File: config.mk
export PLATFORM = ihp-sg13g2
export DESIGN_NAME = counter_event_capture_flat
export DESIGN_NICKNAME = d
export VERILOG_FILES = /design/src/rtl/counter_event_capture_pkg.sv /design/src/rtl/counter_event_capture_if.sv /design/src/rtl/counter_event_capture_fifo.sv /design/src/rtl/counter_event_capture.sv /design/src/flat_wrapper.sv
export SDC_FILE = /design/constraint.sdc
export NUM_CORES = 1
export LEC_CHECK = 0
export BUFFER_PORTS_ARGS = -buffer_cell sg13g2_buf_4
export CAP_MARGIN = 10
export CORE_ASPECT_RATIO = 0.8
export CORE_MARGIN = 20
export CORE_UTILIZATION = 30
export CTS_CLUSTER_DIAMETER = 50
export DETAILED_ROUTE_END_ITERATION = 10
export PLACE_DENSITY = 0.55
export SYNTH_ARGS = -nofsm -noshare
export SYNTH_HDL_FRONTEND = slang
export SYNTH_HIERARCHICAL = 1
export SYNTH_SLANG_ARGS = --single-unit
File: constraint.sdc
create_clock -name clk_in -period 5.2 [get_ports clk_in]
set_clock_uncertainty 0.05 [all_clocks]
set_input_delay 1.56 -clock clk_in [delete_from_list [all_inputs] [get_ports clk_in]]
set_output_delay 1.56 -clock clk_in [all_outputs]
set_load 0.005 [all_outputs]
File: src/rtl/counter_event_capture_pkg.sv
// Shared event codes and the event record layout for the counter event monitor.
package counter_evt_pkg;

  localparam logic [1:0] EVT_OVF  = 2'b01;
  localparam logic [1:0] EVT_THR  = 2'b10;
  localparam logic [1:0] EVT_WRAP = 2'b11;

  localparam int unsigned STAMP_W = 16;

  typedef struct packed {
    logic [1:0]         code;
    logic [7:0]         data;
    logic [STAMP_W-1:0] stamp;
  } evt_t;

endpackage

File: src/rtl/counter_event_capture_if.sv
// Event drain channel: valid/ready handshake carrying the head event of the queue.
interface counter_event_capture_if #(
  parameter int unsigned STAMP_W = 16
) ();

  logic               evt_valid_out;
  logic [1:0]         evt_code_out;
  logic [7:0]         evt_data_out;
  logic [STAMP_W-1:0] evt_stamp_out;
  logic               evt_ready_in;

  modport master (
    output evt_valid_out, evt_code_out, evt_data_out, evt_stamp_out,
    input  evt_ready_in
  );

  modport slave (
    input  evt_valid_out, evt_code_out, evt_data_out, evt_stamp_out,
    output evt_ready_in
  );

endinterface

File: src/rtl/counter_event_capture_fifo.sv
// Synchronous FIFO; pointers carry one extra MSB so full and empty are distinct.
module evt_fifo #(
  parameter int unsigned DEPTH = 4,
  parameter int unsigned WIDTH = 26
) (
  input  logic             clk_in,
  input  logic             nrst_in,
  input  logic             push,
  input  logic             pop,
  input  logic [WIDTH-1:0] wdata,
  output logic [WIDTH-1:0] rdata,
  output logic             full,
  output logic             empty
);

  localparam int unsigned AW = $clog2(DEPTH);

  logic [WIDTH-1:0] mem [DEPTH];
  logic [AW:0]      wr_ptr;
  logic [AW:0]      rd_ptr;
  logic             do_push;
  logic             do_pop;

  always_comb begin
    empty   = (wr_ptr == rd_ptr);
    full    = (wr_ptr[AW] != rd_ptr[AW]) && (wr_ptr[AW-1:0] == rd_ptr[AW-1:0]);
    do_pop  = pop & ~empty;
    // A pop in the same cycle frees the slot the write lands in.
    do_push = push & (~full | do_pop);
    rdata   = empty ? '0 : mem[rd_ptr[AW-1:0]];
  end

  always_ff @(posedge clk_in or negedge nrst_in) begin
    if (!nrst_in) begin
      wr_ptr <= '0;
      rd_ptr <= '0;
    end else begin
      if (do_push) wr_ptr <= wr_ptr + 1'b1;
      if (do_pop)  rd_ptr <= rd_ptr + 1'b1;
    end
  end

  always_ff @(posedge clk_in) begin
    if (do_push) mem[wr_ptr[AW-1:0]] <= wdata;
  end

endmodule

File: src/rtl/counter_event_capture.sv
// Counter monitor: detects overflow, wrap and threshold events, timestamps them
// and queues them for the status logic; lost events are counted.
module counter_event_capture
  import counter_evt_pkg::*;
#(
  parameter int unsigned DEPTH   = 4,
  parameter int unsigned STAMP_W = 16
) (
  input  logic                    clk_in,
  input  logic                    nrst_in,
  input  logic [7:0]              cnt_in,
  input  logic                    ovf_in,
  input  logic [7:0]              thr_in,
  input  logic                    thr_en_in,
  counter_event_capture_if.master evt,
  output logic                    fifo_full_out,
  output logic [7:0]              drop_cnt_out
);

  localparam int unsigned WIDTH = 10 + STAMP_W;

  typedef struct packed {
    logic [1:0]         code;
    logic [7:0]         data;
    logic [STAMP_W-1:0] stamp;
  } entry_t;

  logic [7:0]         prev_cnt;
  logic               prev_ovf;
  logic [STAMP_W-1:0] stamp;
  logic               ovf_det;
  logic               wrap_det;
  logic               thr_det;
  logic [1:0]         n_det;
  logic [1:0]         code;
  logic               push;
  logic               pop;
  logic               full;
  logic               empty;
  logic [1:0]         loss;
  logic [8:0]         drop_sum;
  entry_t             wr_entry;
  entry_t             rd_entry;

  always_comb begin
    ovf_det  = ovf_in & ~prev_ovf;
    wrap_det = ((prev_cnt == 8'hFF) && (cnt_in == 8'h00)) ||
               ((prev_cnt == 8'h00) && (cnt_in == 8'hFF));
    thr_det  = thr_en_in && (cnt_in == thr_in) && (prev_cnt != thr_in);
    n_det    = 2'(ovf_det) + 2'(wrap_det) + 2'(thr_det);

    code = '0;
    if (ovf_det)       code = EVT_OVF;
    else if (wrap_det) code = EVT_WRAP;
    else if (thr_det)  code = EVT_THR;

    pop  = ~empty & evt.evt_ready_in;
    push = (n_det != 2'd0) & (~full | pop);
    // Every detected event that did not make it into the queue is a loss.
    loss     = n_det - 2'(push);
    drop_sum = {1'b0, drop_cnt_out} + 9'(loss);

    wr_entry.code  = code;
    wr_entry.data  = cnt_in;
    wr_entry.stamp = stamp;
  end

  always_ff @(posedge clk_in or negedge nrst_in) begin
    if (!nrst_in) begin
      prev_cnt     <= '0;
      prev_ovf     <= 1'b0;
      stamp        <= '0;
      drop_cnt_out <= '0;
    end else begin
      prev_cnt     <= cnt_in;
      prev_ovf     <= ovf_in;
      stamp        <= stamp + 1'b1;
      drop_cnt_out <= drop_sum[8] ? '1 : drop_sum[7:0];
    end
  end

  evt_fifo #(
    .DEPTH (DEPTH),
    .WIDTH (WIDTH)
  ) u_fifo (
    .clk_in  (clk_in),
    .nrst_in (nrst_in),
    .push    (push),
    .pop     (pop),
    .wdata   (wr_entry),
    .rdata   (rd_entry),
    .full    (full),
    .empty   (empty)
  );

  always_comb begin
    evt.evt_valid_out = ~empty;
    evt.evt_code_out  = rd_entry.code;
    evt.evt_data_out  = rd_entry.data;
    evt.evt_stamp_out = rd_entry.stamp;
    fifo_full_out     = full;
  end

endmodule

File: src/flat_wrapper.sv
// flat-port wrapper written by rule: the top's interface ports become plain ports
module counter_event_capture_flat import counter_evt_pkg::*;
#(
  parameter int unsigned DEPTH   = 4,
  parameter int unsigned STAMP_W = 16
)
  (clk_in, nrst_in, cnt_in, ovf_in, thr_in, thr_en_in, fifo_full_out, drop_cnt_out, evt_evt_valid_out, evt_evt_code_out, evt_evt_data_out, evt_evt_stamp_out, evt_evt_ready_in);
  counter_event_capture_if #(.STAMP_W(STAMP_W)) evt_i ();
  input  logic clk_in;
  input  logic nrst_in;
  input  logic [7:0] cnt_in;
  input  logic ovf_in;
  input  logic [7:0] thr_in;
  input  logic thr_en_in;
  output logic fifo_full_out;
  output logic [7:0] drop_cnt_out;
  output wire logic [$bits(evt_i.evt_valid_out)-1:0] evt_evt_valid_out;
  output wire logic [$bits(evt_i.evt_code_out)-1:0] evt_evt_code_out;
  output wire logic [$bits(evt_i.evt_data_out)-1:0] evt_evt_data_out;
  output wire logic [$bits(evt_i.evt_stamp_out)-1:0] evt_evt_stamp_out;
  input wire logic [$bits(evt_i.evt_ready_in)-1:0] evt_evt_ready_in;
  assign evt_evt_valid_out = evt_i.evt_valid_out;
  assign evt_evt_code_out = evt_i.evt_code_out;
  assign evt_evt_data_out = evt_i.evt_data_out;
  assign evt_evt_stamp_out = evt_i.evt_stamp_out;
  assign evt_i.evt_ready_in = evt_evt_ready_in;
  counter_event_capture #(.DEPTH(DEPTH), .STAMP_W(STAMP_W)) u_core (.clk_in(clk_in), .nrst_in(nrst_in), .cnt_in(cnt_in), .ovf_in(ovf_in), .thr_in(thr_in), .thr_en_in(thr_en_in), .evt(evt_i), .fifo_full_out(fifo_full_out), .drop_cnt_out(drop_cnt_out));
endmodule
==> results.sh <==
export IMPL_grt_usage_pct=5.03
export IMPL_hold_viol=0
export IMPL_worstHoldPathType="flip-flop to flip-flop"
export IMPL_crit_type="flip-flop to primary output"
export IMPL_nNetsFinal=724
export IMPL_die_y_um=223
export IMPL_grt_max_degree=17
export IMPL_setup_tns_ns=0
export IMPL_layout_drive_gt1_share_pct=16.3
export IMPL_r2r_slack_ns=2.49
export IMPL_wl_um=21900
export IMPL_ys_seq_elements=143
export IMPL_drv_fanout=1
export IMPL_routed_via_density=5.72
export IMPL_synthTopCellsByArea="dfrbpq_1 56%, mux2_1 15%, mux4_1 7.9%"
export IMPL_drt_iter0_drc=149
export IMPL_cts_resized=0
export IMPL_dieWidth_um=269
export IMPL_cts_hold_buf=0
export IMPL_gp_congestion=0.487
export IMPL_synth_area_per_cell_um2=26.0
export IMPL_cp_required_ns=3.59
export IMPL_r2r_cells=11
export IMPL_synth_top_area_share_pct=55.9
export IMPL_grt_pass1_vias=4692
export IMPL_area_growth_pct=22.2
export IMPL_finalCritPeriodShare_pct=66.8
export IMPL_antenna_found_initial=0
export IMPL_synthesis_area_mm2=0.0125
export IMPL_setup_viol=0
export IMPL_wl_per_cell_um=30.5
export IMPL_grt_pass1_wl_um=33800
export IMPL_cts_buffers=49
export IMPL_startpoint_type="flip-flop"
export IMPL_synth_top_area_cell="dfrbpq_1"
export IMPL_synth_cells=482
export IMPL_overflow=0
export IMPL_ys_types=35
export IMPL_p_total_w=0.00428
export IMPL_max_cap_violations=0
export IMPL_cpMaxStageDelayCell="buf_1"
export IMPL_cts_tree="done"
export IMPL_synth_compound_area_share_pct=1.23
export IMPL_ir_worst_vdd_uv=2050
export IMPL_hpwl_um=16200
export IMPL_violations="fanout limit"
export IMPL_cp_end_kind="primary output"
export IMPL_muxShareOfSynthArea_pct=23.4
export IMPL_die_area_mm2=0.0598
export IMPL_path_clk_slew_ns=0.03
export IMPL_powerDensity_mw_per_mm2=279
export IMPL_vias=4097
export IMPL_rows=47
export IMPL_worstPathArrival_ns=1.86
export IMPL_synth_xor_area_share_pct=5.33
export IMPL_taps=0
export IMPL_place_ws_ns=1.37
export IMPL_cp_common_cell="buf_1"
export IMPL_status="complete, but fails checks"
export IMPL_drcViolationCount=0
export IMPL_ys_warn_count=5
export IMPL_core_mm2=0.0405
export IMPL_io_pin_count=57
export IMPL_final_max_slew_violation_count=0
export IMPL_clk_path_buf_depth=3
export IMPL_slew_limit_headroom_pct=79.4
export IMPL_clock_sinks=143
export IMPL_clockRootBuffer="buf_8"
export IMPL_yosysSeqAreaShare_pct=55.9
export IMPL_clk_latency_ns=0.37
export IMPL_synth_comb_area_leader="multiplexers"
export IMPL_start_util_pct=30.9
export IMPL_first_pass_iters=4
export IMPL_setup_ws_ns=1.73
export IMPL_max_freq_ghz=0.288
export IMPL_hold_depth=1
export IMPL_portBuffers=56
export IMPL_rsz0062_at_grt="false"
export IMPL_postRouteAntennaNets=0
export IMPL_max_stage_delay_ns=0.36
export IMPL_tightest_slew_ns=0.516
export IMPL_cts_htree_levels=5
export IMPL_crit_path_cell_trace="buf_1, buf_1, mux4_1, and2_1, buf_4"
export IMPL_leakagePower_nw=1690
export IMPL_yosys_area_share_simple_pct=8.56
export IMPL_path_max_fanout=8
export IMPL_num_fill_cells=2439
export IMPL_cts_setup_buffers=0
export IMPL_timing_final_crit_period_ns=3.47
export IMPL_n_antenna_cell=0
-- sequential cells by signal, indices dropped and copies added, names as in the netlist --
| name | flops |
|---|---|
| u_core/u_fifo/mem | 104 |
| u_core/stamp | 16 |
| u_core/drop_cnt_out | 8 |
| u_core/prev_cnt | 8 |
| u_core/u_fifo/rd_ptr | 3 |
| u_core/u_fifo/wr_ptr | 3 |
| u_core/prev_ovf | 1 |
-- cells by family (layout without fill, tap and decap cells) --
group                     Yosys count  in the layout
buffers and inverters              37            168
xor gates and xnor gates           46             46
DFF                               143            143
and+or+nand+nor                   107            107
other                               1            104
muxes                             133            133
AOI/OAI and AO/OA                  15             15
-- per-stage QoR --
stage / util, % / instance area, um2 / hold slack, ns / cells
floorplan: - / 13300 / 0.216 / 585
global placement: 33.9 / 13700 / 0.227 / 652
detailed placement: 33.9 / 13700 / 0.229 / 652
CTS: 37.8 / 15300 / 0.240 / 716
global route: 37.8 / 15300 / 0.252 / 716
finish: 37.8 / 15300 / 0.238 / 716
-- cell usage in the layout (no fill, tap or decap), drive strengths merged --
cell type  netlist  layout
dfrbpq         143     143
buf             26     142
mux2           107     107
tiehi            1     104
and2            30      30
mux4            26      26
inv             11      26
xnor2           25      25
xor2            21      21
nand2           20      20
nor2            12      12
nand4            9       9
and4             8       8
nor4             7       7
nand3            6       6
nand2b           6       6
o21ai            6       6
a21oi            5       5
and3             4       4
nor2b            3       3
a22oi            2       2
nor3             1       1
a221oi           1       1
a21o             1       1
nand3b           1       1
-- per-layer routing --
layer	track usage, %	routed length, um	vias to the layer above
Metal4	0	86	0
Metal1	-	-	2211
Metal3	8.72	10500	20
Metal2	11.7	11300	1866
Metal5	0	0	-
-- critical path: cells and delay by family, from the launching register on --
family / cells / cell delay (ns)
buf+inv: 3 / 0.74
flops: 1 / 0.31
simple gates: 1 / 0.09
mux: 1 / 0.34
-- worst paths after layout --
kind | start | end
worst max-delay path | u_core/u_fifo/rd_ptr[0] | evt_evt_stamp_out[0]
worst min-delay path | u_core/u_fifo/rd_ptr[2] | u_core/u_fifo/rd_ptr[2]
worst max register to register | u_core/u_fifo/rd_ptr[0] | u_core/u_fifo/mem[0][1]
worst min register to register | u_core/u_fifo/rd_ptr[2] | u_core/u_fifo/rd_ptr[2]
max in group asynchronous | nrst_in | u_core/stamp[10]
min in group asynchronous | nrst_in | u_core/drop_cnt_out[7]
-- report_power, final --
group	switching, W	internal [W]	total [W]
combinational	0.000371	0.000636	0.00101
clock	0.000406	0.000920	0.00133
sequential	0.000105	0.00184	0.00195
-- final cells by class --
cell class              instances  area (um2)  share of cell area (%)
multi-input cells             301        4830                    31.5
inverters                      11        65.3                   0.426
clock inverters                15        81.6                   0.533
flip-flops and latches        143        7010                    45.7
repair buffers                 93        1080                    7.06
tie cells                     104         755                    4.93
clock buffers                  49        1500                    9.82
-- synth_stat cells (all sizes together) --
cell / number
tiehi: 1
o21ai: 6
a21o: 1
a221oi: 1
xor2: 21
mux4: 26
nor4: 7
nand2: 20
dfrbpq: 143
and4: 8
nand4: 9
nor2b: 3
a21oi: 5
inv: 11
nor3: 1
buf: 26
and3: 4
nor2: 12
nand2b: 6
nand3: 6
a22oi: 2
mux2: 107
nand3b: 1
and2: 30
xnor2: 25
No activity file was read; power rests on OpenSTA's default activity.
